### src/rtl/memgame_pkg.sv
// Shared types and constants for the card-matching game control path.
package memgame_pkg;

  // Control FSM states.
  typedef enum logic [2:0] {
    PICK1 = 3'd0,
    PICK2 = 3'd1,
    RD1   = 3'd2,
    RD2   = 3'd3,
    CMP   = 3'd4,
    HOLD  = 3'd5,
    OVER  = 3'd6
  } mg_state_t;

  // Bit positions inside the keys[3:0] pulse vector.
  localparam int unsigned KEY_UP    = 0;
  localparam int unsigned KEY_DOWN  = 1;
  localparam int unsigned KEY_LEFT  = 2;
  localparam int unsigned KEY_RIGHT = 3;

  // Width of the saturating move counter.
  localparam int unsigned MOVES_W = 16;

endpackage

### src/rtl/cursor_nav.sv
// Grid cursor: row/col registers driven by arrow-key pulses, with
// fixed key priority and a per-instance wrap-or-clamp edge rule.
module cursor_nav
  import memgame_pkg::*;
#(
  parameter int unsigned ROWS = 6,
  parameter int unsigned COLS = 6,
  parameter int unsigned WRAP = 0,
  localparam int unsigned IDX_W = $clog2(ROWS * COLS)
) (
  input  logic             clock,
  input  logic             reset,
  input  logic             en,
  input  logic             clr,
  input  logic [3:0]       keys,
  output logic [IDX_W-1:0] idx
);

  localparam int unsigned ROW_W = $clog2(ROWS);
  localparam int unsigned COL_W = $clog2(COLS);
  localparam logic [ROW_W-1:0] ROW_MAX = ROW_W'(ROWS - 1);
  localparam logic [COL_W-1:0] COL_MAX = COL_W'(COLS - 1);

  logic [ROW_W-1:0] row, row_n;
  logic [COL_W-1:0] col, col_n;

  // Next position: clear wins, then one move per cycle, up > down > left > right.
  always_comb begin
    row_n = row;
    col_n = col;
    if (clr) begin
      row_n = '0;
      col_n = '0;
    end else if (en) begin
      if (keys[KEY_UP]) begin
        if (row != '0)       row_n = row - ROW_W'(1);
        else if (WRAP != 0)  row_n = ROW_MAX;
      end else if (keys[KEY_DOWN]) begin
        if (row != ROW_MAX)  row_n = row + ROW_W'(1);
        else if (WRAP != 0)  row_n = '0;
      end else if (keys[KEY_LEFT]) begin
        if (col != '0)       col_n = col - COL_W'(1);
        else if (WRAP != 0)  col_n = COL_MAX;
      end else if (keys[KEY_RIGHT]) begin
        if (col != COL_MAX)  col_n = col + COL_W'(1);
        else if (WRAP != 0)  col_n = '0;
      end
    end
  end

  // Position registers; the linear index is registered alongside them.
  always_ff @(posedge clock) begin
    if (reset) begin
      row <= '0;
      col <= '0;
      idx <= '0;
    end else begin
      row <= row_n;
      col <= col_n;
      idx <= IDX_W'(row_n) * IDX_W'(COLS) + IDX_W'(col_n);
    end
  end

endmodule

### src/rtl/memory_game_ctrl.sv
// Card-matching game control: cursor, two-card selection, board RAM
// fetch, match/mismatch scoring, reveal window, move count, game over.
module memory_game_ctrl
  import memgame_pkg::*;
#(
  parameter int unsigned ROWS        = 6,
  parameter int unsigned COLS        = 6,
  parameter int unsigned SYM_W       = 5,
  parameter int unsigned WRAP        = 0,
  parameter int unsigned HOLD_CYCLES = 50_000_000,
  localparam int unsigned N          = ROWS * COLS,
  localparam int unsigned IDX_W      = $clog2(N)
) (
  input  logic               clock,
  input  logic               reset,
  input  logic [3:0]         keys,
  input  logic               A,
  output logic [IDX_W-1:0]   sym_addr,
  input  logic [SYM_W-1:0]   sym_data,
  output logic [IDX_W-1:0]   cursor,
  output logic [IDX_W-1:0]   card1Loc,
  output logic [IDX_W-1:0]   card2Loc,
  output logic [N-1:0]       LEDs,
  output logic [N-1:0]       found,
  output logic               match,
  output logic               mismatch,
  output logic [MOVES_W-1:0] moves,
  output logic               GO
);

  localparam int unsigned HC_W = (HOLD_CYCLES > 1) ? $clog2(HOLD_CYCLES) : 1;
  localparam logic [HC_W-1:0] HOLD_LOAD = HC_W'(HOLD_CYCLES - 1);
  localparam logic [MOVES_W-1:0] MOVES_MAX = '1;

  // Elaboration-time parameter sanity.
  if (N % 2 != 0) begin : g_odd_grid
    $error("memory_game_ctrl: ROWS*COLS must be even");
  end
  if (ROWS < 2 || COLS < 2) begin : g_small_grid
    $error("memory_game_ctrl: ROWS and COLS must be at least 2");
  end
  if (HOLD_CYCLES < 1) begin : g_bad_hold
    $error("memory_game_ctrl: HOLD_CYCLES must be at least 1");
  end

  function automatic logic [N-1:0] onehot(input logic [IDX_W-1:0] i);
    return N'(1) << i;
  endfunction

  mg_state_t          state, state_n;
  logic [IDX_W-1:0]   card1_n, card2_n;
  logic [N-1:0]       found_n, leds_n;
  logic [MOVES_W-1:0] moves_n;
  logic               match_n, mismatch_n, go_n;
  logic [HC_W-1:0]    hold_cnt, hold_n;
  logic [SYM_W-1:0]   sym1, sym1_n;
  logic               nav_en, nav_clr;
  logic               cursor_found;

  cursor_nav #(
    .ROWS (ROWS),
    .COLS (COLS),
    .WRAP (WRAP)
  ) u_nav (
    .clock (clock),
    .reset (reset),
    .en    (nav_en),
    .clr   (nav_clr),
    .keys  (keys),
    .idx   (cursor)
  );

  assign cursor_found = |(found & onehot(cursor));

  // Board RAM address: the two selected cards during the fetch, else the cursor.
  always_comb begin
    sym_addr = cursor;
    case (state)
      RD1:     sym_addr = card1Loc;
      RD2:     sym_addr = card2Loc;
      default: sym_addr = cursor;
    endcase
  end

  // Next-state and next-output logic.
  always_comb begin
    state_n    = state;
    card1_n    = card1Loc;
    card2_n    = card2Loc;
    found_n    = found;
    moves_n    = moves;
    match_n    = 1'b0;
    mismatch_n = 1'b0;
    hold_n     = hold_cnt;
    sym1_n     = sym1;
    nav_en     = 1'b0;
    nav_clr    = 1'b0;
    leds_n     = '0;
    go_n       = 1'b0;

    case (state)
      PICK1: begin
        nav_en = 1'b1;
        if (A && !cursor_found) begin
          card1_n = cursor;
          state_n = PICK2;
        end
      end
      PICK2: begin
        nav_en = 1'b1;
        if (A && !cursor_found && (cursor != card1Loc)) begin
          card2_n = cursor;
          state_n = RD1;
        end
      end
      RD1: state_n = RD2;
      RD2: begin
        sym1_n  = sym_data;
        state_n = CMP;
      end
      CMP: begin
        if (moves != MOVES_MAX) moves_n = moves + MOVES_W'(1);
        if (sym_data == sym1) begin
          found_n = found | onehot(card1Loc) | onehot(card2Loc);
          match_n = 1'b1;
          state_n = (&found_n) ? OVER : PICK1;
        end else begin
          mismatch_n = 1'b1;
          hold_n     = HOLD_LOAD;
          state_n    = HOLD;
        end
      end
      HOLD: begin
        if (hold_cnt == '0) state_n = PICK1;
        else                hold_n  = hold_cnt - HC_W'(1);
      end
      OVER: begin
        if (A) begin
          found_n = '0;
          moves_n = '0;
          nav_clr = 1'b1;
          state_n = PICK1;
        end
      end
      default: state_n = PICK1;
    endcase

    // Found cards plus whichever selections are currently on display.
    leds_n = found_n;
    if (state_n == PICK2 || state_n == RD1 || state_n == RD2 ||
        state_n == CMP || state_n == HOLD) begin
      leds_n = leds_n | onehot(card1_n);
    end
    if (state_n == RD1 || state_n == RD2 || state_n == CMP || state_n == HOLD) begin
      leds_n = leds_n | onehot(card2_n);
    end
    go_n = (state_n == OVER);
  end

  // State and registered outputs.
  always_ff @(posedge clock) begin
    if (reset) begin
      state    <= PICK1;
      card1Loc <= '0;
      card2Loc <= '0;
      found    <= '0;
      moves    <= '0;
      match    <= 1'b0;
      mismatch <= 1'b0;
      GO       <= 1'b0;
      LEDs     <= '0;
      hold_cnt <= '0;
      sym1     <= '0;
    end else begin
      state    <= state_n;
      card1Loc <= card1_n;
      card2Loc <= card2_n;
      found    <= found_n;
      moves    <= moves_n;
      match    <= match_n;
      mismatch <= mismatch_n;
      GO       <= go_n;
      LEDs     <= leds_n;
      hold_cnt <= hold_n;
      sym1     <= sym1_n;
    end
  end

endmodule

### config.mk
export PLATFORM = asap7
export DESIGN_NAME = memory_game_ctrl
export DESIGN_NICKNAME = d
export VERILOG_FILES = /design/src/rtl/memgame_pkg.sv /design/src/rtl/cursor_nav.sv /design/src/rtl/memory_game_ctrl.sv
export SDC_FILE = /design/constraint.sdc
export NUM_CORES = 1
export LEC_CHECK = 0
export BUFFER_PORTS_ARGS = -buffer_cell BUFx2_ASAP7_75t_R
export CAP_MARGIN = 20
export CORE_ASPECT_RATIO = 1.5
export CORE_MARGIN = 1
export CORE_UTILIZATION = 55
export CORNER = TC
export DETAILED_ROUTE_END_ITERATION = 16
export PLACE_DENSITY_LB_ADDON = 0.05
export SLEW_MARGIN = 15
export SYNTH_ARGS = -nofsm -noshare
export SYNTH_HDL_FRONTEND = slang
export SYNTH_SLANG_ARGS = --single-unit
### constraint.sdc
# times in ps, capacitances in fF
create_clock -name clock -period 600 [get_ports clock]
set_input_delay 90 -clock clock [delete_from_list [all_inputs] [get_ports clock]]
set_output_delay 90 -clock clock [all_outputs]
set_load 2 [all_outputs]
======== Word-level counts from Yosys, hierarchy flattened ========
Cells that the tools add are included.
word-level totals
  register bits ........................... 149
  word-level logic and storage cells ...... 118
operators by class
  add/subtract/negate cells ............... 7
  multiply operators ...................... 1
  eq/ne operators ......................... 21
  shift-type cells ........................ 5
  muxes and demuxes ....................... 42
  bitwise logic cells ..................... 6
  reductions and logical operators ........ 22
operators by type and width
  operator                 count
  $shl A1 B6 Y36 const A   5
  $mux W36                 4
  $or A36 B36 Y36          4
  $pmux W36 S2             1
  $mux W3                  20
  $mux W26                 2
  $pmux W26 S2             1
  $and A36 B36 Y36         1
  $reduce_and A36 Y1       1
  $reduce_or A36 Y1        1
  $mux W16                 2
  $pmux W16 S2             1
  $logic_not A26 Y1        1
  $sub A26 B1 Y26 const B  1
  $mux W6                  4
  $pmux W3 S7              1
  $eq A3 B3 Y1 const B     6
  $add A16 B1 Y16 const B  1
  $ne A16 B16 Y1 const B   1
  $eq A3 B2 Y1 const B     4
  $pmux W6 S2              1
  $ne A2 B2 Y1 const B     4
  $logic_or A1 B1 Y1       7
  $add A3 B1 Y3 const B    2
  other kinds (16)         28

======== Logic depth before layout (Yosys ltp) ========
Gate-level depths: netlist (run 1).
  depth in word-level cells ............... 16
  gate-level depth with buffers ........... 14
  mapped depth without buffers ............ 11

======== Modules after synthesis ========
A second synthesis (run 1) with hierarchy kept.
unflattened totals
  cells, all modules ...................... 1,154
  area, all modules ....................... 138.947 um2
modules (own cells, without submodules)
  module            times used  cells each  area an instance (um2)
  memory_game_ctrl  1           1,047       126.744
  cursor_nav        1           107         12.203

======== Least setup slack after synthesis (run 1) ========
OpenSTA, ideal clock, no wires.
  path type ............................... flip-flop to flip-flop
  from .................................... register moves[0]
  to ...................................... register moves[7]
  library setup time ...................... 21.5 ps
  data arrival time ....................... 440.1 ps
  data required time ...................... 578.5 ps
  slack ................................... 138.4 ps
  cell stages (with the launch flop) ...... 12
  path buffers ............................ 2
  cell sequence ........................... DFFHQNx1 > BUFx6f > OR4x1 > OR4x1 > OR5x1 > OR3x1 > OR3x1 > OAI21x1 > NAND2x2 > BUFx6f > AO21x1 > AOI21x1
between the ends
  longest elaborated chain between the ends .. 3
  elaborated cells between the ends (all ways) .. 6
RTL lines
  item                                               line                     text
  start, declared                                    memory_game_ctrl.sv:27   output logic [MOVES_W-1:0] moves,
  start signal, assigned                             memory_game_ctrl.sv:179  moves <= moves_n;
  $add A16 B1 Y16 or $ne A16 B16 Y1 (tied branches)  memory_game_ctrl.sv:122  if (moves != MOVES_MAX) moves_n = moves + MOVES_W'(1);
  $mux W16 or $ne A2 B2 Y1 (tied branches)           --
  $pmux W16 S2 or $reduce_and A3 Y1 (tied branches)  --
Several ways; a longest one is shown, not always the timed one. The select of a mux whose other input is x is not followed.
A chain may end at the register's enable or synchronous reset.

======== Worst setup path after layout (run 1) ========
  from .................................... register u_nav.idx[1]
  to ...................................... register LEDs[2]
between the ends
  longest elaborated chain between the ends .. 16
  elaborated cells between the ends (all ways) .. 32
RTL lines
  item                                          line                                              text
  start, declared                               cursor_nav.sv:16                                  output logic [IDX_W-1:0] idx
  start signal, assigned                        cursor_nav.sv:60                                  idx <= IDX_W'(row_n) * IDX_W'(COLS) + IDX_W'(col_n);
  $shl A1 B6 Y36                                memory_game_ctrl.sv:47                            return N'(1) << i;
  $and A36 B36 Y36                              memory_game_ctrl.sv:73                            assign cursor_found = |(found & onehot(cursor));
  $reduce_or A36 Y1                             memory_game_ctrl.sv:73
  $logic_not A1 Y1                              memory_game_ctrl.sv:104, memory_game_ctrl.sv:111
  $logic_and A1 B1 Y1                           memory_game_ctrl.sv:104, memory_game_ctrl.sv:111
  $logic_and A1 B1 Y1                           memory_game_ctrl.sv:111                           if (A && !cursor_found && (cursor != card1Loc)) begin
  $mux W3                                       memory_game_ctrl.sv:111
  $pmux W3 S7                                   memory_game_ctrl.sv:101                           case (state)
  $eq A3 B1 Y1 or $eq A3 B2 Y1 (tied branches)  memory_game_ctrl.sv:150, memory_game_ctrl.sv:154
  $logic_or A1 B1 Y1 (3 in a row)               memory_game_ctrl.sv:150                           if (state_n == PICK2 || state_n == RD1 || state_n == RD2 ||
  $logic_or A1 B1 Y1                            memory_game_ctrl.sv:151                           state_n == CMP || state_n == HOLD) begin
  $mux W36                                      memory_game_ctrl.sv:150
  $or A36 B36 Y36                               memory_game_ctrl.sv:155                           leds_n = leds_n | onehot(card2_n);
  $mux W36 (*)                                  memory_game_ctrl.sv:154                           if (state_n == RD1 || state_n == RD2 || state_n == CMP || state_n == HOLD) begin
  end signal, assigned                          memory_game_ctrl.sv:183                           LEDs <= leds_n;
  end, declared                                 memory_game_ctrl.sv:23                            output logic [N-1:0] LEDs,
Every way passes the cells marked *; elsewhere a longest branch is shown, timed or not.

==> metrics.txt, run 1 <==
Die Ht ~22 um; CTS tree built; DR WL M3 between 2 and 2.5 mm; vias in the first global route about 11000; Net Sw Frac a little over a third; hpwl dp 3.09 mm; leakage dissipation between 150 and 200 nW; Reg clk slew, reported paths roughly 16 ps; worst-path cell chain INVx1 > OA211x2 > OR4x1 > OA21x2 > NAND3x1 > OA31x2 > AO32x1 > OR4x1 > AOI21x1; IO Pins between 100 and 150; Mapped Area between 100 and 150 um2; DR WL M4 ~420 um; core area 259 um2; DRT antenna net count 0; internal power approximately 0.00064 W; max incr delay on CP roughly 92 ps; unrepaired setup endpoints after global routing no; P&R area growth vs syn 10.7%; sequential power share roughly 34%; PostCTS Resize Cnt 0; final total power about 0.0010 W; outcome finished clean; crit-path max FO 20; post-synthesis register bit count around 150; Fin. Hold Viols 0; Post-Place Setup Slack between 40 and 50 ps; average cell area after synthesis about 0.12 um2; switching power 0.000366 W; Pins Over Slew Limit 0; Placer Congestion about 0.67; final setup fails 0; fin util around 62%; Die Width roughly 15 um; maximum clock path buffer count 2; max cap viols 0; cell family with most CP delay compound AO/OA/AOI/OAI gates; worst path arrival time ~650 ps; clk_skew 6.01 ps; CP Class reg -> reg; port bufs between 100 and 150; Root Buffer BUFx4; fmax around 1.7 GHz; clock share of power 31.5%; Antenna diodes 0; Rel. slew slack around 19%; final worst slack 20.4 ps; total number of vias 11800; Clock Latency Late Sink ~90 ps; nets ~1300; warning count from the yosys run 1; Req. time, crit path between 600 and 700 ps; clock sinks about 150; GR Util All Layers between 10% and 20%; DR vias/cell between 8 and 9; postcts setup bufs 0; GRT Residual Overflow 0; Mapped Cells 1184; largest net degree at the start of global routing 53; first-pass GRT wire length between 5 and 6 mm; Tmin final roughly 580 ps; First-pass DRT Iterations 4; net count after synthesis ~1200; HP Class in -> reg; DIE AREA roughly 330 um2; Final Cycle Share 96.6%; power share of the combinational group 34.3%; TritonCTS buffer count 17; crit end category flip-flop; Slew @ Worst Pin 261 ps; WL final 4.00 mm; library cells used by synthesis 38; VDD IR max roughly 2400 uV; ys flop type DFFHQNx1; H-tree level count 4; DR iter-0 viols about 260; cell repeated most along the worst path OR4x1; share of layout cells above drive strength 1 35.3%; initial core utilization roughly 56%; Rows between 70 and 80; DRT M2 WL between 1 and 1.5 mm; Async SR Flop Fraction 0%; Pwr Density between 6000 and 7000 mW/mm2; post-synthesis sequential area ratio 30.0%; CP Launch Type flip-flop; Hold Buf Count CTS 0; CP max stage cell DFFHQNx1; Avg WL per Cell roughly 2.8 um; most common cell after layout, fill and taps aside DFFHQNx1; most frequent cells in the layout 148 x DFFHQNx1, 145 x INVx1, 127 x BUFx2; # DRC 0; crit path buf inv count 1; TNS Setup 0 ps
## synthesized netlist by cell type (all sizes together), types with 4 or more instances
| master | n | share of area [%] |
|---|---|---|
| XOR2 | 6 | 0.67 |
| AOI22 | 7 | 0.71 |
| AND3 | 51 | 3.1 |
| NAND3 | 5 | 0.56 |
| OA21 | 61 | 4.3 |
| BUF | 83 | 4.4 |
| OR4 | 62 | 4.4 |
| OR5 | 13 | 1.1 |
| OR2 | 16 | 0.97 |
| AO22 | 11 | 1.0 |
| OA22 | 10 | 1.0 |
| AND2 | 64 | 3.9 |
| AO32 | 12 | 0.97 |
| NOR2 | 40 | 2.4 |
| DFFHQN | 148 | 30 |
| XNOR2 | 25 | 2.8 |
| OA31 | 18 | 2.7 |
| NAND2 | 88 | 5.4 |
| AO21 | 57 | 3.5 |
| AND5 | 5 | 0.41 |
| AOI21 | 50 | 4.1 |
| AO31 | 17 | 2.8 |
| OA33 | 4 | 0.41 |
| AND4 | 31 | 2.2 |
| OAI21 | 25 | 2.0 |
| OAI22 | 11 | 1.1 |
| OA211 | 47 | 3.8 |
| OR3 | 62 | 3.8 |
| INV | 146 | 4.4 |
## path summary, 6_finish.rpt
check	cells past startpoint	to	slack, ps	start
max	9	LEDs[2]	20	u_nav.idx[1]
min	2	sym1[2]	37	sym_data[2]
max reg2reg	9	LEDs[2]	20	u_nav.idx[1]
min reg2reg	1	hold_cnt[25]	63	hold_cnt[25]
## power by group through the flow
stage                     Sequential [W]  Combinational [W]  Clock, W
after floorplan                 0.000340           0.000301         0
after global placement          0.000354           0.000339         0
after detailed placement        0.000354           0.000340         0
after CTS                       0.000345           0.000341  0.000320
after global routing            0.000346           0.000356  0.000330
final                           0.000345           0.000346  0.000319
## per-stage QoR
stage          cells  instance area (um2)  hold WS, ps
2_1_floorplan   1184                  144         59.5
3_3_place_gp    1397                  153         62.4
3_5_place_dp    1397                  153         61.4
4_1_cts         1429                  159         32.8
5_1_grt         1429                  159         30.2
6_report        1429                  159         37.4
## logic make-up after synthesis
logic type	Yosys count	synth area share, %
AOI/OAI and AO/OA	336	29.1
xor gates and xnor gates	31	3.46
adders and majority gates	2	0.233
buffers and inverters	229	8.81
DFF	148	30.0
and+or+nand+nor	438	28.3
## state kept, by name (all words and copies together), names as in the netlist
register and count:
LEDs 36, found 36, hold_cnt 26, moves 16, card1Loc 6, card2Loc 6
sym1 5, u_nav.idx 5, state 3, u_nav.col 3, u_nav.row 3, GO 1
match 1, mismatch 1
## worst reg2reg max path, stage delays in order, from the launching register on
cell and delay [ps]:
DFFHQNx1 92, INVx1 73, OA211x2 69, OR4x1 38, OA21x2 28, NAND3x1 69, OA31x2 65, AO32x1 80
OR4x1 43, AOI21x1 11
## area by class of cell
cell class,count,area [um2]
clock buffer,25,5.44
clock inverter,7,0.598
fill,1563,99.6
inverter,146,6.40
multi-input combinational,807,87.9
sequential,148,43.2
tap,146,4.26
timing repair buffer,150,11.4
## routing by layer
metal,up-vias,global-route usage [%],part of all wire [%]
M1,4366,-,-
M2,6356,28.8,31
M3,863,32.0,53
M4,167,3.62,11
M5,0,5.55,4.8
M6,0,0,0
M7,-,0,0
Note: power is estimated with default switching activity, not from simulation.
==> run 2, diff against run 1 <==
--- a/config.mk
+++ b/config.mk
@@ -7,9 +7,11 @@
 export LEC_CHECK = 0
 export BUFFER_PORTS_ARGS = -buffer_cell BUFx2_ASAP7_75t_R
 export CAP_MARGIN = 20
+export CELL_PAD_IN_SITES_DETAIL_PLACEMENT = 1
+export CELL_PAD_IN_SITES_GLOBAL_PLACEMENT = 1
 export CORE_ASPECT_RATIO = 1.5
 export CORE_MARGIN = 1
-export CORE_UTILIZATION = 55
+export CORE_UTILIZATION = 47
 export CORNER = TC
 export DETAILED_ROUTE_END_ITERATION = 16
 export PLACE_DENSITY_LB_ADDON = 0.05
==> metrics.txt, run 2 (synthesis gave the netlist of run 1 again) <==
first-pass GRT wire length roughly 6.3 mm; Antenna diodes 0; Avg WL per Cell around 3 um; unrepaired setup endpoints after global routing no; Rows 79; maximum clock path buffer count 2; Die Ht roughly 23 um; port bufs 126; DRT antenna net count 0; Slew @ Worst Pin around 260 ps; Crit. Startpoint u_nav.idx[2]; clock sinks between 100 and 150; crit-path max FO 20; vias in the first global route roughly 11000; Pwr Density about 7000 mW/mm2; # fillers ~2200; max cap viols 0; DRT M2 WL approximately 1.5 mm; DR vias/cell between 8 and 9; DIE AREA 381 um2; Placer Congestion between 0.6 and 0.7; DR WL M4 356 um; H-tree level count 4; CTS tree built; total number of vias 11700; nets ~1300; HP Class in -> reg; leakage dissipation between 150 and 200 nW; Tmin final between 500 and 600 ps; initial core utilization between 40% and 50%; GRT Residual Overflow 0; P&R area growth vs syn 13.3%; final worst slack ~69 ps; Hold Startpoint sym_data[1]; crit end category flip-flop; DR WL M3 between 2 and 2.5 mm; First-pass DRT Iterations 6; share of layout cells above drive strength 1 between 30% and 40%; Die Width ~16 um; Critical R2R Launch u_nav.idx[2]; # DRC 0; most frequent cells in the layout 148 x DFFHQNx1, 145 x INVx1, 126 x BUFx2; CP Launch Type flip-flop; DP Area 154 um2; Fin. Hold Viols 0; fmax 1.88 GHz; Rel. slew slack between 15 and 20%; biggest regs LEDs (36), found (36), hold_cnt (26); Reg clk slew, reported paths 14 ps; FF+latch area about 43 um2; postcts setup bufs 0; worst path arrival time a little under 600 ps; Hold Worst Slack about 45 ps; hpwl dp between 3 and 4 mm; IO Pins ~130; WL final 4.35 mm; CP Class reg -> reg; Post-Place Setup Slack around 94 ps; largest net degree at the start of global routing 52; TritonCTS buffer count 17; Final Cycle Share ~89%; multi-input logic area 87.9 um2; TNS Setup 0 ps; most common cell after layout, fill and taps aside DFFHQNx1; Pins Over Slew Limit 0; GR Util All Layers a little over an eighth; outcome finished clean; Clock Latency Late Sink 82 ps; clk_skew between 7 and 8 ps; final instance area 163 um2; Hold Buf Count CTS 0; VDD IR max between 2000 and 3000 uV; fin util between 50 and 60%; final setup fails 0; PostCTS Resize Cnt 0; core area ~300 um2; Root Buffer BUFx8; DR iter-0 viols about 240; Req. time, crit path 665 ps
[run 2: cell types whose count changed in the layout (fill, tap and decap cells not counted), moves of 2 or more]
cell / change
BUFx10: -18
BUFx16f: +16
BUFx24: +2
BUFx3: +3
BUFx4f: +2
INVx3: -4
INVx6: +2
[run 2: path summary, 6_finish.rpt]
path,endpoint,slack [ps],cells after the start
setup / recovery,LEDs[34],69,10
hold / removal,sym1[1],45,2
setup reg to reg,LEDs[34],69,10
hold reg to reg,hold_cnt[25],65,1
[run 2: layer usage]
layer / GRT usage [%] / share of wire (%)
M4: 3.05 / 8.2
M5: 3.05 / 2.4
M6: 0 / 0.046
M7: 0 / 0
M2: 27.9 / 35
M3: 30.7 / 54
[run 2: report_power, final]
| group | total, W | switching (W) | internal (W) |
|---|---|---|---|
| Combinational | 0.000352 | 0.000222 | 0.000129 |
| Sequential | 0.000345 | 0.0000239 | 0.000321 |
| Clock | 0.000438 | 0.000145 | 0.000293 |
| Total | 0.00114 | 0.000392 | 0.000744 |
[run 2: cell type report]
type                    count  share of cell area (%)
clock buffers              26                    4.92
well taps                 158                    2.83
clock inverters             6                   0.681
inverters                 146                    3.93
repair buffers            153                    7.14
flip-flops and latches    148                    26.5
multi-input cells         807                    54.0
[run 2: critical path, cell delays in order, from the launching register on]
cell and delay [ps]:
DFFHQNx1 84, BUFx3 45, AND4x1 41, AND3x1 26, OR5x1 24, OAI21x1 16, NAND3x1 74, OA31x2 63
AO32x1 80, OR4x1 40, AOI21x1 11
[run 2: per-stage QoR]
step                total power, W  cells
floorplan                 0.000641   1184
detailed placement        0.000699   1412
global placement          0.000698   1412
CTS                        0.00113   1444
global route               0.00116   1444
finish                     0.00114   1444
==> run 3, diff against run 2 <==
--- a/config.mk
+++ b/config.mk
@@ -5,6 +5,7 @@
 export SDC_FILE = /design/constraint.sdc
 export NUM_CORES = 1
 export LEC_CHECK = 0
+export ABC_AREA = 1
 export BUFFER_PORTS_ARGS = -buffer_cell BUFx2_ASAP7_75t_R
 export CAP_MARGIN = 20
 export CELL_PAD_IN_SITES_DETAIL_PLACEMENT = 1
==> metrics.txt, run 3 <==
outcome finished clean; DR WL M3 around 2.6 mm; R2R Setup Slk 65 ps; # DRC 0; worst-path cell chain BUFx3 > NAND3x1 > INVx1 > AOI22x1 > NAND2x1 > NOR2x1 > AOI21x1 > INVx3 > NAND3x1 > BUFx3 > OAI21x1 > NOR2x2 > NOR3x2 > NAND3x1 > AOI21x1; P&R area growth vs syn 10.9%; Die Width between 15 and 20 um; share of layout cells above drive strength 1 between 20% and 30%; Async SR Flop Fraction 0%; IO Pins ~130; library cells used by synthesis 44; total number of vias about 12000; final setup fails 0; Pwr Density about 7400 mW/mm2; Antenna diodes 0; leakage dissipation 169 nW; Rel. slew slack roughly a third; top-count cell post-synth INVx1; warning count from the yosys run 1; crit-path max FO 16; CP Class reg -> reg; fmax 1.87 GHz; HP Class in -> reg; unrepaired setup endpoints after global routing no; Rows 82; DR iter-0 viols 267; largest net degree at the start of global routing 44; Synth area leader DFFHQNx1; biggest regs LEDs (36), found (36), hold_cnt (26); Synth top area share around 28%; DR vias/cell 7.89; GRT Residual Overflow 0; Placer Congestion between 0.6 and 0.7; core area around 330 um2; GR Util All Layers between 10% and 20%; Avg WL per Cell 3.01 um; Pins Over Slew Limit 0; nets roughly 1400; clock sinks approximately 150; Root Buffer BUFx8; port bufs 126; CP max stage cell DFFHQNx1; post-synthesis register bit count 148; CP Launch Type flip-flop; postcts setup bufs 0; Synth top cells by count 156 x INVx1, 148 x DFFHQNx1, 101 x NOR2x1; Hold Worst Slack ~44 ps; Slew @ Worst Pin between 200 and 250 ps; cell repeated most along the worst path NAND3x1; Req. time, crit path slightly below 700 ps; PostCTS Resize Cnt 0; TritonCTS buffer count 17; vias in the first global route around 12000; max cap viols 0; net count after synthesis approximately 1300; initial core utilization a little under half; DRT M2 WL about 1.5 mm; DP Area approximately 160 um2; post-synthesis sequential area ratio approximately 28%; Mapped Area roughly 160 um2; Die Ht 24.3 um; DRT antenna net count 0; most frequent cells in the layout 155 x INVx1, 148 x DFFHQNx1, 126 x BUFx2; worst path arrival time roughly 600 ps; Post-Place Setup Slack approximately 68 ps; max incr delay on CP between 90 and 100 ps; Tmin final roughly 540 ps; VDD IR max about 3000 uV; crit end category flip-flop; Hold Buf Count CTS 0; Fin. Hold Viols 0; # fillers about 2300; final instance area between 150 and 200 um2; first-pass GRT wire length between 6 and 7 mm; DR WL M4 around 330 um; DIE AREA 411 um2; ys flop type DFFHQNx1; clk_skew roughly 28 ps; Final Cycle Share approximately nine tenths; H-tree level count 4; First-pass DRT Iterations 4; CTS tree built; Clock Latency Late Sink 96 ps; most common cell after layout, fill and taps aside INVx1; Mapped Cells between 1000 and 1500; maximum clock path buffer count 2; Reg clk slew, reported paths 15 ps; WL final 4.63 mm; TNS Setup 0 ps; average cell area after synthesis 0.122 um2; hpwl dp 3.52 mm; top cells by area, synth DFFHQNx1 28%, AOI21x1 7.5%, NAND3x1 6.5%; final worst slack ~65 ps
==> run 3: changes by cell type in the layout (fill, tap and decap cells not counted), sizes merged, moves of 36 or more <==
cell and delta:
OA211 -36, OR4 -60, AOI21 +50, NOR3 +38, NOR2 +79, NAND3 +60
==> run 3: worst max-delay path, delay by kind of cell, from the launching register on <==
kind / cells / cell delay [ps]
buf+inv: 4 / 127
compound gates: 4 / 87
simple gates: 7 / 200
flops: 1 / 99
==> run 3: through the flow <==
stage / cells / util (%) / power (W)
global route: 1539 / 52.8 / 0.00131
finish: 1539 / 52.8 / 0.00128
CTS: 1539 / 52.8 / 0.00128
detailed placement: 1508 / 50.0 / 0.000825
floorplan: 1280 / - / 0.000783
global placement: 1508 / 50.0 / 0.000823
==> run 3: worst paths after layout <==
| kind | endpoint | startpoint | depth (start not counted) |
|---|---|---|---|
| setup / recovery | LEDs[13] | u_nav.idx[2] | 15 |
| hold / removal | moves[12] | reset | 2 |
| setup reg to reg | LEDs[13] | u_nav.idx[2] | 15 |
| hold reg to reg | hold_cnt[1] | hold_cnt[1] | 1 |
==> run 3: per-layer routing <==
layer  share of wire [%]  track usage, %
M7                     0               0
M6                     0               0
M5                   4.4            4.59
M4                   7.2            2.86
M3                    55            31.5
M2                    33            26.4
==> run 3: power by group <==
part	total [W]	switching (W)	internal, W	leakage (nW)
Combinational	0.000470	0.000330	0.000140	122
Clock	0.000459	0.000141	0.000318	14.2
Sequential	0.000350	0.0000233	0.000327	32.5
==> run 3: logic make-up (layout without fill, tap and decap cells) <==
family	count (synthesis)	after routing	share of synthesized area [%]
compound gates	284	284	20.4
xor+xnor	15	15	1.54
buf+inv	255	350	10.4
flops	148	148	27.6
fa+ha+maj	1	1	0.130
simple gates	577	577	40.0
==> run 3: area by class of cell <==
type,count,area [um2],area share [%]
clock buffer,28,8.73,5.03
clock inverter,3,0.496,0.286
inverter,169,7.95,4.58
multi-input combinational,877,97.1,56.0
sequential,148,43.2,24.9
tap,164,4.78,2.76
timing repair buffer,150,11.3,6.51
